===== config.mk =====
export PLATFORM = ihp-sg13g2
export DESIGN_NAME = mem_stream_reader_flat
export DESIGN_NICKNAME = d
export VERILOG_FILES = /design/src/rtl/mem_stream_reader_pkg.sv /design/src/rtl/mem_stream_reader_if.sv /design/src/rtl/mem_stream_reader_word_byte_ser.sv /design/src/rtl/mem_stream_reader.sv /design/src/flat_wrapper.sv
export SDC_FILE = /design/constraint.sdc
export NUM_CORES = 1
export LEC_CHECK = 0
export CAP_MARGIN = 20
export CORE_AREA = 18 18 162 165
export CTS_CLUSTER_DIAMETER = 150
export CTS_CLUSTER_SIZE = 8
export DETAILED_ROUTE_END_ITERATION = 8
export DIE_AREA = 0 0 180 183
export DONT_BUFFER_PORTS = 1
export SYNTH_ARGS = -nofsm -noshare
export SYNTH_HDL_FRONTEND = slang
export SYNTH_SLANG_ARGS = --single-unit
export TNS_END_PERCENT = 30

===== constraint.sdc =====
create_clock -name clk -period 2 [get_ports clk]
set_clock_uncertainty 0.15 [all_clocks]
set_input_delay 0.2 -clock clk [delete_from_list [all_inputs] [get_ports clk]]
set_output_delay 0.2 -clock clk [all_outputs]
set_load 0.02 [all_outputs]

===== src/rtl/mem_stream_reader_pkg.sv =====
// Shared definitions for the memory-to-UART streamer: FSM state encoding and byte width.
package mem_stream_reader_pkg;

  localparam int BYTE_W = 8;

  typedef enum logic [2:0] {
    ST_IDLE  = 3'd0,
    ST_FETCH = 3'd1,
    ST_SEND  = 3'd2,
    ST_NEXT  = 3'd3,
    ST_DONE  = 3'd4
  } state_t;

endpackage


===== src/rtl/mem_stream_reader_if.sv =====
// RAM read port plus byte stream towards the UART transmitter.
interface mem_stream_reader_if
  import mem_stream_reader_pkg::*;
#(
  parameter int AW = 18,
  parameter int DW = 8
) ();

  logic [AW-1:0]     mem_addr;
  logic [DW-1:0]     mem_rdata;
  logic [BYTE_W-1:0] tx_data;
  logic              tx_valid;
  logic              tx_ready;

  modport master (
    output mem_addr,
    input  mem_rdata,
    output tx_data,
    output tx_valid,
    input  tx_ready
  );

  modport slave (
    input  mem_addr,
    output mem_rdata,
    input  tx_data,
    input  tx_valid,
    output tx_ready
  );

endinterface


===== src/rtl/mem_stream_reader_word_byte_ser.sv =====
// Loads one RAM word and presents it as a valid/ready byte stream, least significant byte first.
module word_byte_ser
  import mem_stream_reader_pkg::*;
#(
  parameter int DW = 8
) (
  input  logic              clk,
  input  logic              rst_n,
  input  logic              load,
  input  logic              clr,
  input  logic [DW-1:0]     word,
  input  logic              ready,
  output logic [BYTE_W-1:0] byte_out,
  output logic              valid,
  output logic              last
);

  localparam int NBYTES = DW / BYTE_W;

  logic [DW-1:0] shreg;
  logic [3:0]    cnt;
  logic          accept;

  assign accept   = valid && ready;
  assign byte_out = shreg[BYTE_W-1:0];
  assign last     = (cnt == 4'(NBYTES - 1));

  // clr outranks a same-cycle accept, so an aborted byte never counts as sent
  always_ff @(posedge clk or negedge rst_n) begin
    if (!rst_n) begin
      shreg <= '0;
      cnt   <= '0;
      valid <= 1'b0;
    end else if (clr) begin
      cnt   <= '0;
      valid <= 1'b0;
    end else if (load) begin
      shreg <= word;
      cnt   <= '0;
      valid <= 1'b1;
    end else if (accept) begin
      if (last) begin
        valid <= 1'b0;
      end else begin
        shreg <= shreg >> BYTE_W;
        cnt   <= cnt + 4'd1;
      end
    end
  end

endmodule


===== src/rtl/mem_stream_reader.sv =====
// Streams RAM words [start_addr..end_addr] to the UART Tx as bytes, LSB byte first.
module mem_stream_reader
  import mem_stream_reader_pkg::*;
#(
  parameter int AW     = 18,
  parameter int DW     = 8,
  parameter int RD_LAT = 1
) (
  input  logic          clk,
  input  logic          rst_n,
  input  logic          start,
  input  logic          abort,
  input  logic [AW-1:0] start_addr,
  input  logic [AW-1:0] end_addr,
  output logic          busy,
  output logic          fin,
  output logic          err,
  output logic          aborted,
  mem_stream_reader_if.master bus
);

  state_t            state;
  logic [AW-1:0]     addr_q;
  logic [AW-1:0]     end_l;
  logic [2:0]        lat_cnt;
  logic              cap;
  logic              ser_load;
  logic              ser_clr;
  logic              ser_valid;
  logic              ser_last;
  logic [BYTE_W-1:0] ser_byte;

  assign cap      = (state == ST_FETCH) && (lat_cnt == 3'(RD_LAT));
  assign ser_clr  = abort && (state != ST_IDLE);
  assign ser_load = cap && !abort;

  assign bus.mem_addr = addr_q;
  assign bus.tx_data  = ser_byte;
  assign bus.tx_valid = ser_valid;

  word_byte_ser #(.DW(DW)) u_ser (
    .clk      (clk),
    .rst_n    (rst_n),
    .load     (ser_load),
    .clr      (ser_clr),
    .word     (bus.mem_rdata),
    .ready    (bus.tx_ready),
    .byte_out (ser_byte),
    .valid    (ser_valid),
    .last     (ser_last)
  );

  always_ff @(posedge clk or negedge rst_n) begin
    if (!rst_n) begin
      state   <= ST_IDLE;
      addr_q  <= '0;
      end_l   <= '0;
      lat_cnt <= '0;
      busy    <= 1'b0;
      fin     <= 1'b0;
      err     <= 1'b0;
      aborted <= 1'b0;
    end else begin
      fin     <= 1'b0;
      err     <= 1'b0;
      aborted <= 1'b0;
      if (state != ST_IDLE && abort) begin
        state   <= ST_IDLE;
        busy    <= 1'b0;
        aborted <= 1'b1;
      end else begin
        case (state)
          ST_IDLE: begin
            if (start && !abort) begin
              if (end_addr < start_addr) begin
                err <= 1'b1;
              end else begin
                end_l   <= end_addr;
                addr_q  <= start_addr;
                lat_cnt <= '0;
                busy    <= 1'b1;
                state   <= ST_FETCH;
              end
            end
          end
          // RAM data is valid RD_LAT cycles after the address; capture one cycle later
          ST_FETCH: begin
            if (cap) state <= ST_SEND;
            else     lat_cnt <= lat_cnt + 3'd1;
          end
          ST_SEND: begin
            if (ser_valid && bus.tx_ready && ser_last) state <= ST_NEXT;
          end
          // Compare before incrementing so the top of the address space never wraps
          ST_NEXT: begin
            if (addr_q == end_l) begin
              state <= ST_DONE;
            end else begin
              addr_q  <= addr_q + AW'(1);
              lat_cnt <= '0;
              state   <= ST_FETCH;
            end
          end
          ST_DONE: begin
            fin   <= 1'b1;
            busy  <= 1'b0;
            state <= ST_IDLE;
          end
          default: state <= ST_IDLE;
        endcase
      end
    end
  end

endmodule


===== src/flat_wrapper.sv =====
// flat-port wrapper written by rule: the top's interface ports become plain ports
module mem_stream_reader_flat import mem_stream_reader_pkg::*;
#(
  parameter int AW     = 18,
  parameter int DW     = 8,
  parameter int RD_LAT = 1
)
  (clk, rst_n, start, abort, start_addr, end_addr, busy, fin, err, aborted, bus_mem_addr, bus_mem_rdata, bus_tx_data, bus_tx_valid, bus_tx_ready);
  mem_stream_reader_if #(.AW(AW), .DW(DW)) bus_i ();
  input  logic clk;
  input  logic rst_n;
  input  logic start;
  input  logic abort;
  input  logic [AW-1:0] start_addr;
  input  logic [AW-1:0] end_addr;
  output logic busy;
  output logic fin;
  output logic err;
  output logic aborted;
  output wire logic [$bits(bus_i.mem_addr)-1:0] bus_mem_addr;
  input wire logic [$bits(bus_i.mem_rdata)-1:0] bus_mem_rdata;
  output wire logic [$bits(bus_i.tx_data)-1:0] bus_tx_data;
  output wire logic [$bits(bus_i.tx_valid)-1:0] bus_tx_valid;
  input wire logic [$bits(bus_i.tx_ready)-1:0] bus_tx_ready;
  assign bus_mem_addr = bus_i.mem_addr;
  assign bus_i.mem_rdata = bus_mem_rdata;
  assign bus_tx_data = bus_i.tx_data;
  assign bus_tx_valid = bus_i.tx_valid;
  assign bus_i.tx_ready = bus_tx_ready;
  mem_stream_reader #(.AW(AW), .DW(DW), .RD_LAT(RD_LAT)) u_core (.clk(clk), .rst_n(rst_n), .start(start), .abort(abort), .start_addr(start_addr), .end_addr(end_addr), .busy(busy), .fin(fin), .err(err), .aborted(aborted), .bus(bus_i));
endmodule

==> metrics.txt, run 1 <==
status=complete, but fails checks; failing checks=max-fanout violations; crit end category=flip-flop; max-cap violations=0; post-synthesis xor/xnor area fraction=approximately 8.5%; share of cells above drive strength 1=under 10%; sequential area share after synthesis=between 40% and 50%; predominant post-synthesis flop cell=dfrbpq_1; io pins=80; Simple-Gate Fraction of Synth Area=between 10% and 20%; Final min period=approximately 1900 ps; vias in the first global route=around 3100; CTS tree=built; largest family of logic cells by synthesized area=simple AND/OR/NAND/NOR gates; post-detail-place hpwl=approximately 11 mm; Core ar.=between 20000 and 25000 um2; TritonCTS buffer count=17; Setup crit start kind=input pin; Slew Viols, Final=0; RSZ-0062 raised after global routing=no; tap cells=0; max-fanout violation count=2; kind of critical path=input pin to flip-flop; GRT overflow=0; Synth Instances=between 300 and 400; Synth Register Bits=59; Design Area, Final=7920 um2; clk slew on worst S/H paths=about 30 ps; Finished Layout Cells=between 400 and 500; Max-slew headroom=83.5%; # clock sinks=59; Routed WL=between 15 and 20 mm; largest net degree at the start of global routing=60; DR vias/cell=~6.2; drt drc=0; CTS H-tree depth=4; Area Growth Syn to Fin=29.5%; Port Buffers=0; placed cells=just under 400; Syn Nets=between 400 and 500; Mapped Area=~6100 um2; die height=183 um; DRT antenna net count=0; multiplexer area fraction after synthesis=between 7 and 8%; Netlist cell types=31; Initial Util=29.7%; layout net count=roughly 500; initial antenna violation count=0; post-synthesis compound-gate area fraction=about 12%; Iter 0 DRT Violations=between 150 and 200; Final Hold Viols=0; final setup vio count=0; die area=between 30000 and 40000 um2; Initial DRT Pass Iterations=4; Worst Hold Class=input pin to flip-flop; CTS Buffer Depth=2; DR vias=between 2000 and 3000; gr usage total=between 6 and 7%; Filler Cell Count=approximately 1300; Final period util=93.6%; gpl congestion=between 0.5 and 0.6; Critical Path RT=approximately 2000 ps; Fmax=~530 MHz; DR WL/cell=approximately 32 um; Inserted Diodes=0; setup_tns=0 ps; worst skew pair latency=between 200 and 300 ps; post-placement cell area=6280 um2; synth warn=1; pwr dens=slightly below 700 nW/um2; FP Rows=38; Synth Area per Inst=roughly 16 um2; CTS Root Cell=buf_8; Leakage=about 860 nW; Worst EP arrival=approximately 1900 ps; wire length of the first global-routing pass=22.6 mm; maximum VDD drop=between 8000 and 9000 uV; Slew @ Worst Pin=413 ps; final core utilization=approximately two fifths; die width=roughly 180 um; CP max FO=8
layer usage:
layer / part of all wire, % / global-route usage [%] / up-vias / wire length [um]
Metal5: 0 / 0 / - / 0
Metal4: 1.3 / 0 / 0 / 194
Metal2: 52 / 15.3 / 1353 / 7870
Metal3: 46 / 10.3 / 46 / 6990
Metal1: - / - / 1522 / -
where the power goes:
group	internal, mW	switching [mW]	total (mW)
Clock	1.20	0.453	1.66
Sequential	2.27	0.297	2.56
Combinational	0.550	0.667	1.22
Total	4.02	1.42	5.44
kinds of logic (layout without fill, tap and decap cells):
group / count (synthesis) / after routing
and+or+nand+nor: 136 / 136
AOI/OAI and AO/OA: 75 / 75
DFF: 59 / 59
buffers and inverters: 41 / 137
xor gates and xnor gates: 36 / 36
muxes: 25 / 25
sequential cells by signal, indices dropped and copies added, names as in the netlist:
name	count
u_core.u_ser.byte_out	8
u_core.bus.mem_addr	18
u_core.end_l	18
u_core.state	3
u_core.err	1
u_core.lat_cnt	3
u_core.u_ser.valid	1
u_core.u_ser.cnt	4
u_core.busy	1
u_core.aborted	1
u_core.fin	1
synthesized netlist by cell type (all sizes together), types with 6 or more instances:
cell	n	area [um2]
nand2b	17	154
nor4	8	109
a21o	6	76.2
o21ai	31	281
nand3	14	127
nor2b	14	127
a21oi	19	178
xnor2	15	218
nand2	34	247
xor2	21	305
inv	29	163
a22oi	13	141
nor2	22	163
a221oi	6	87.1
dfrbpq	59	2890
buf	12	109
mux2	25	454
layout make-up:
type | instances | area [um2] | share of cell area (%)
Inverter | 29 | 163 | 2.06
Clock inverter | 5 | 27.2 | 0.344
Multi-Input combinational cell | 272 | 2970 | 37.6
Clock buffer | 17 | 749 | 9.47
Sequential cell | 59 | 2890 | 36.5
Timing Repair Buffer | 86 | 1110 | 14.0
metrics by stage:
step                hold slack [ps]  worst slack [ps]  power [mW]
finish                         14.6               127        5.44
global route                   12.0              2.43        5.67
CTS                            -142              42.6        5.42
detailed placement              128               140        3.69
global placement                133               205        3.66
floorplan                       120               301        3.31
critical path, cell delays in order:
cell and delay, ps:
dlygate4sd3_1 370, inv_4 40, a221oi_1 200, and4_1 190, a221oi_1 100, a221oi_1 140, buf_2 130, a21oi_2 90
nor2_2 110, buf_4 160, mux2_1 170
worst paths after layout:
path,endpoint,slack [ps],startpoint,cells past startpoint
setup / recovery,u_core.bus.mem_addr[8]$_DFFE_PN0P_,130,end_addr[8],11
hold / removal,u_core.bus.mem_addr[1]$_DFFE_PN0P_,10,abort,3
setup reg to reg,u_core.bus.mem_addr[14]$_DFFE_PN0P_,170,u_core.bus.mem_addr[10]$_DFFE_PN0P_,9
hold reg to reg,u_core.end_l[8]$_DFFE_PN0P_,150,u_core.end_l[8]$_DFFE_PN0P_,2
max in group asynchronous,u_core.bus.mem_addr[17]$_DFFE_PN0P_,1180,rst_n,2
min in group asynchronous,u_core.u_ser.byte_out[5]$_DFFE_PN0P_,450,rst_n,2
layout by cell type, fill, tap and decap left out, types with 5 or more instances in the layout:
cell / n
inv_1: 33
a221oi_1: 6
a22oi_1: 13
a21oi_1: 18
or2_1: 5
nand4_1: 5
dlygate4sd3_1: 47
nor3_1: 5
xnor2_1: 15
buf_1: 34
nand3_1: 14
nand2b_1: 17
and2_1: 5
nor2b_1: 14
o21ai_1: 31
xor2_1: 21
nor2_1: 21
buf_16: 17
mux2_1: 25
nand2_1: 34
dfrbpq_1: 59
a21o_1: 6
timing repair:
item / 4_1_cts / 5_1_grt
endpoints found under the hold margin: 112 / 59
gates resized for setup: 0 / 3
setup buffers: 0 / 2
endpoints found under the setup margin: 0 / 27
hold buffers: 46 / 2
Power figures use the tool's default switching activity.
==> run 2, diff against run 1 <==
--- a/config.mk
+++ b/config.mk
@@ -5,12 +5,13 @@
 export SDC_FILE = /design/constraint.sdc
 export NUM_CORES = 1
 export LEC_CHECK = 0
+export ABC_AREA = 1
 export CAP_MARGIN = 20
-export CORE_AREA = 18 18 162 165
+export CORE_AREA = 18 18 163 166
 export CTS_CLUSTER_DIAMETER = 150
 export CTS_CLUSTER_SIZE = 8
 export DETAILED_ROUTE_END_ITERATION = 8
-export DIE_AREA = 0 0 180 183
+export DIE_AREA = 0 0 181 184
 export DONT_BUFFER_PORTS = 1
 export SYNTH_ARGS = -nofsm -noshare
 export SYNTH_HDL_FRONTEND = slang
==> metrics.txt, run 2 <==
status=complete, but fails checks; failing checks=max-fanout violations; worst setup margin=171 ps (+43.7 ps); Area Growth Syn to Fin=30.3%; synth warn=1 (unchanged); TritonCTS buffer count=17 (unchanged); RSZ-0062 raised after global routing=no; Core ar.=20800 um2 (+0.67%); sequential area share after synthesis=47.0% (-0.31 points); clk slew on worst S/H paths=30 ps (about the same); Initial DRT Pass Iterations=4 (unchanged); layout net count=588 (+14%); DR vias=3174 (+8.7%); leading area contributor after synthesis=dfrbpq_1; setup_tns=0 ps (unchanged); Slew @ Worst Pin=429 ps (+16.2 ps); die height=184 um (+0.55%); top-area cell type share of the netlist area=47.0% (-0.31 points); Min-Delay Startpoint=start_addr[15]; Worst EP arrival=1840 ps (-50 ps); gpl congestion=0.541 (+1.7%); Simple-Gate Fraction of Synth Area=25.1% (+5.2 points); Final Hold Viols=0 (unchanged); Metal2 wire length=7.70 mm (-2.1%); Final min period=1830 ps (-43.7 ps); Leakage=857 nW (-0.13%); post-placement cell area=6350 um2 (+1.2%); die area=33300 um2 (+1.1%); wire length of the first global-routing pass=22.4 mm (-0.83%); reg-to-reg slack, setup=190 ps (+20 ps); Mapped Area=6150 um2 (+0.65%); commonest non-fill, non-tap cell in the layout=nand2_1; CTS tree=built; Worst Hold Class=input pin to flip-flop; Filler Cell Count=1282 (+1.7%); hold depth=4 (+1); io pins=80 (unchanged); Inserted Diodes=0 (unchanged); DR vias/cell=5.86 (-6.2%); commonest cells after routing, fill and taps aside=nand2_1, inv_1, dfrbpq_1, dlygate4sd3_1, o21ai_1; commonest cells in the netlist=nand2_1, inv_1, dfrbpq_1; gr usage total=5.99% (-0.27 points); kind of critical path=input pin to flip-flop; placed cells=467 (+18%); final setup vio count=0 (unchanged); max-fanout violation count=2 (unchanged); GRT overflow=0 (unchanged); # clock sinks=59 (unchanged); CTS Root Cell=buf_8; drt drc=0 (unchanged); vias in the first global route=3320 (+8.3%); Design Area, Final=8020 um2 (+1.3%); Metal4 wire len=121 um (-38%); Slew Viols, Final=0 (unchanged); DRT antenna net count=0 (unchanged); WHS=34.5 ps (+20.0 ps); Max-slew headroom=82.9% (-0.65 points); crit end category=flip-flop; CP max FO=7 (-1); CTS Buffer Depth=2 (unchanged); largest net degree at the start of global routing=60 (unchanged); reg2reg end=u_core.bus.mem_addr[15]$_DFFE_PN0P_; Fmax=547 MHz (+2.4%); hold endpoint=u_core.err$_DFF_PN0_; maximum VDD drop=14300 uV (+73%); post-synthesis compound-gate area fraction=12.8% (+0.30 points); top-count cell post-synth=nand2_1; Synth Register Bits=59 (unchanged); CTS H-tree depth=4 (unchanged); Iter 0 DRT Violations=124 (-33%); worst skew pair latency=300 ps (about the same); Synth Instances=441 (+19%); worst slack at placement=43.0 ps (-97.0 ps); Final period util=91.5% (-2.2 points); die width=181 um (+0.56%); Netlist cell types=24 (-23%); pwr dens=695 nW/um2 (+1.2%); initial antenna violation count=0 (unchanged); Synth area leaders=dfrbpq_1, nand2_1, o21ai_1; Finished Layout Cells=542 (+16%); Synth Area per Inst=14.0 um2 (-15%); Routed WL=14.4 mm (-4.6%); tap cells=0 (unchanged); Initial Util=29.7% (about the same); DR WL/cell=26.5 um (-18%); Reg2Reg Launch Point=u_core.bus.mem_addr[2]$_DFFE_PN0P_; share of cells above drive strength 1=5.54% (-0.66 points); Critical Path RT=2010 ps (about the same); FP Rows=38 (unchanged); post-detail-place hpwl=10.6 mm (-1.1%); Port Buffers=0 (unchanged); Setup crit start kind=input pin; multiplexer area fraction after synthesis=2.36% (-5.1 points); post-synthesis xor/xnor area fraction=5.19% (-3.4 points); Syn Nets=490 (+16%); predominant post-synthesis flop cell=dfrbpq_1; max-cap violations=0 (unchanged); Metal3 wire len=6.53 mm (-6.5%); worst-case reg-to-reg path depth=12 (+3); largest family of logic cells by synthesized area=simple AND/OR/NAND/NOR gates
-- run 2: per-layer routing --
layer | vias to the layer above | share of wire (%) | global-route usage [%]
Metal5 | - | 0 | 0
Metal4 | 0 | 0.84 | 0.0410
Metal3 | 44 | 46 | 9.70
Metal2 | 1445 | 54 | 14.9
Metal1 | 1685 | - | -
-- run 2: cell type report --
type | instances | area (um2) | share of cell area, %
Clock buffer | 17 | 749 | 9.35
Sequential cell | 59 | 2890 | 36.0
Multi-Input combinational cell | 301 | 2810 | 35.0
Clock inverter | 5 | 27.2 | 0.339
Timing Repair Buffer | 91 | 1170 | 14.6
Inverter | 69 | 376 | 4.68
-- run 2: cells by family after synthesis --
| kind of cell | Yosys count |
|---|---|
| multiplexers | 8 |
| AND/OR/NAND/NOR | 188 |
| AO/OA/AOI/OAI | 83 |
| XOR/XNOR | 22 |
| flip-flops | 59 |
| buffers and inverters | 81 |
-- run 2: worst max path at each step --
stage,slack (ps),to,depth (start not counted),start
floorplan,120,u_core.bus.mem_addr[16]$_DFFE_PN0P_,12,u_core.bus.mem_addr[0]$_DFFE_PN0P_
global placement,80,u_core.bus.mem_addr[4]$_DFFE_PN0P_,22,start_addr[0]
detailed placement,40,u_core.bus.mem_addr[9]$_DFFE_PN0P_,22,start_addr[1]
CTS,50,u_core.bus.mem_addr[4]$_DFFE_PN0P_,15,end_addr[13]
global route,3,u_core.bus.mem_addr[3]$_DFFE_PN0P_,19,end_addr[4]
finish,170,u_core.bus.mem_addr[3]$_DFFE_PN0P_,15,end_addr[12]
-- run 2: critical path, cell delays in order --
cell and delay [ps]:
dlygate4sd3_1 360, inv_1 50, nand2_1 40, nand4_1 180, nor4_2 170, nand2_1 90, nand2_1 60, nand2b_1 60
nand2_1 60, nand2_1 70, nand2_2 60, nand3_1 120, buf_4 120, buf_2 110, o21ai_1 100
-- run 2: stage by stage --
step / total power [mW] / utilization, %
2_1_floorplan: 3.41 / -
3_3_place_gp: 3.76 / 30.6
3_5_place_dp: 3.81 / 30.6
4_1_cts: 5.55 / 38.0
5_1_grt: 5.87 / 38.6
6_report: 5.57 / 38.6
-- run 2: power by group --
| part | switching (mW) | internal, mW | total [mW] |
|---|---|---|---|
| combinational | 0.849 | 0.584 | 1.43 |
| clock | 0.459 | 1.20 | 1.66 |
| sequential | 0.248 | 2.23 | 2.48 |
| total | 1.56 | 4.01 | 5.57 |
-- run 2: what timing repair did --
item	in CTS	in global routing
resized for setup	0	8
endpoints found under the setup margin	0	25
setup buffers	0	4
endpoints found under the hold margin	110	59
hold buffers	47	2
==> run 3, diff against run 2 <==
--- a/config.mk
+++ b/config.mk
@@ -8,7 +8,7 @@
 export ABC_AREA = 1
 export CAP_MARGIN = 20
 export CORE_AREA = 18 18 163 166
-export CTS_CLUSTER_DIAMETER = 150
+export CTS_CLUSTER_DIAMETER = 60
 export CTS_CLUSTER_SIZE = 8
 export DETAILED_ROUTE_END_ITERATION = 8
 export DIE_AREA = 0 0 181 184
==> constraint.sdc (replaced) <==
create_clock -name clk -period 2 [get_ports clk]
set_clock_uncertainty 0.15 [all_clocks]
set_input_delay 0.2 -clock clk [delete_from_list [all_inputs] [get_ports clk]]
set_output_delay 0.2 -clock clk [all_outputs]
set_load 0.05 [all_outputs]
==> metrics.txt, run 3 (synthesized netlist as in run 2, its figures left out) <==
status=complete, but fails checks; failing checks=negative hold slack, max-fanout violations; CP max stage cell=dlygate4sd3_1; share of cells above drive strength 1=6.57% (+1.0 points); worst skew pair latency=290 ps (about the same); vias in the first global route=3330 (+0.30%); Worst EP arrival=1870 ps (+30 ps); io pins=80 (unchanged); max-cap violations=0 (unchanged); pwr dens=733 nW/um2 (+5.5%); commonest non-fill, non-tap cell in the layout=nand2_1; Max-slew headroom=84.4% (+1.5 points); commonest cells after routing, fill and taps aside=nand2_1, inv_1, dfrbpq_1, o21ai_1, dlygate4sd3_1; CTS Buffer Depth=2 (unchanged); Initial DRT Pass Iterations=4 (unchanged); worst setup margin=140 ps (-30.3 ps); layout net count=584 (-0.68%); DRT antenna net count=0 (unchanged); worst slack at placement=37.6 ps (-5.41 ps); Slew @ Worst Pin=391 ps (-38.0 ps); CP max FO=7 (unchanged); maximum VDD drop=28900 uV (+100%); Worst Hold Class=input pin to flip-flop; GRT overflow=0 (unchanged); register area=2890 um2 (about the same); CTS tree=built; drt drc=0 (unchanged); WHS=-1.62 ps (-36.2 ps); RSZ-0062 raised after global routing=no; final setup vio count=0 (unchanged); die width=181 um (unchanged); max-fanout violation count=2 (unchanged); Core ar.=20800 um2 (unchanged); Iter 0 DRT Violations=166 (+34%); die area=33300 um2 (unchanged); # clock sinks=59 (unchanged); crit end category=flip-flop; Worst path most repeated cell=nand2_1; Fmax=538 MHz (-1.6%); FP Rows=38 (unchanged); gr usage total=6.09% (+0.11 points); Slew Viols, Final=0 (unchanged); Routed WL=14.7 mm (+2.1%); crit-path cells=dlygate4sd3_1 > inv_1 > nor2_1 > nor3_1 > nand2_1 > nand2_1 > nand2_1 > nand2_1 > nand2_1 > nand2_1 > nand2_1 > nand2_1 > nand2b_1 > nand2_2 > nand2_1 > nand2_2 > nand3_1 > buf_4 > buf_2 > o21ai_1; wire length of the first global-routing pass=22.7 mm (+1.3%); gpl congestion=0.546 (+1.0%); Setup crit start kind=input pin; reg-to-reg slack, setup=220 ps (+30 ps); tap cells=0 (unchanged); Inserted Diodes=0 (unchanged); Final period util=93.0% (+1.5 points); Filler Cell Count=1286 (+0.31%); DR vias=3186 (+0.38%); Final min period=1860 ps (+30.3 ps); CTS Root Cell=buf_8; Leakage=854 nW (-0.35%); multi-input logic area=2800 um2 (-0.26%); largest net degree at the start of global routing=60 (unchanged); kind of critical path=input pin to flip-flop; Design Area, Final=8050 um2 (+0.43%); CP peak stage delay=360 ps (about the same); Area Growth Syn to Fin=30.8%; post-placement cell area=6370 um2 (+0.31%); die height=184 um (unchanged); post-detail-place hpwl=10.9 mm (+2.9%); clk slew on worst S/H paths=30 ps (about the same); Critical Path RT=2010 ps (about the same); DR vias/cell=5.81 (-0.72%); TritonCTS buffer count=17 (unchanged); Port Buffers=0 (unchanged); DR WL/cell=26.7 um (+0.94%); CTS H-tree depth=4 (unchanged); initial antenna violation count=0 (unchanged); Final Hold Viols=1 (+1); setup_tns=0 ps (unchanged); Initial Util=29.7% (unchanged)
[run 3: changes by cell type in the layout (fill, tap and decap cells not counted), sizes merged]
cell         delta
buf             +8
dlygate4sd3     -2
[run 3: path summary, 6_finish.rpt]
| kind | cells past startpoint | from | endpoint |
|---|---|---|---|
| worst min-delay path | 4 | start_addr[1] | u_core.bus.mem_addr[1]$_DFFE_PN0P_ |
| min in group asynchronous | 2 | rst_n | u_core.bus.mem_addr[11]$_DFFE_PN0P_ |
| worst max-delay path | 20 | start_addr[5] | u_core.bus.mem_addr[11]$_DFFE_PN0P_ |
| worst min register to register | 2 | u_core.end_l[7]$_DFFE_PN0P_ | u_core.end_l[7]$_DFFE_PN0P_ |
| worst max register to register | 12 | u_core.bus.mem_addr[2]$_DFFE_PN0P_ | u_core.bus.mem_addr[16]$_DFFE_PN0P_ |
| max in group asynchronous | 2 | rst_n | u_core.u_ser.valid$_DFFE_PN0P_ |
[run 3: layout make-up]
class | instances | share of cell area (%)
Multi-Input combinational cell | 301 | 34.8
Sequential cell | 59 | 35.9
Inverter | 69 | 4.66
Clock buffer | 27 | 10.2
Timing Repair Buffer | 87 | 14.1
Clock inverter | 5 | 0.338
[run 3: power by group]
group	internal (mW)	switching [mW]	total (mW)
sequential	2.23	0.326	2.56
clock	1.26	0.475	1.73
combinational	0.580	1.03	1.61
[run 3: layer usage]
| layer | vias to the layer above | share of wire, % | wire [um] | global-route usage [%] |
|---|---|---|---|---|
| Metal1 | 1676 | - | - | - |
| Metal2 | 1461 | 52 | 7650 | 15.0 |
| Metal3 | 49 | 46 | 6760 | 10.0 |
| Metal4 | 0 | 1.6 | 236 | 0 |
| Metal5 | - | 0 | 0 | 0 |
[run 3: stage by stage]
step | util (%) | hold slack [ps] | power (mW) | instances
floorplan | - | 108 | 3.67 | 441
global placement | 30.7 | 116 | 4.03 | 468
detailed placement | 30.7 | 115 | 4.07 | 468
CTS | 38.3 | -136 | 5.89 | 545
global route | 38.8 | 1.06 | 6.19 | 548
finish | 38.8 | -1.62 | 5.90 | 548
[run 3: timing repair]
item,4_1_cts,5_1_grt
endpoints found under the hold margin,107,59
resized for setup,0,8
endpoints found under the setup margin,0,40
setup buffers,0,1
hold buffers,45,2
[run 3: worst max-delay path: cells and delay by family]
family                 cells  cell delay, ps
AND/OR/NAND/NOR           15             910
buffers and inverters      4             650
AO/OA/AOI/OAI              1             110
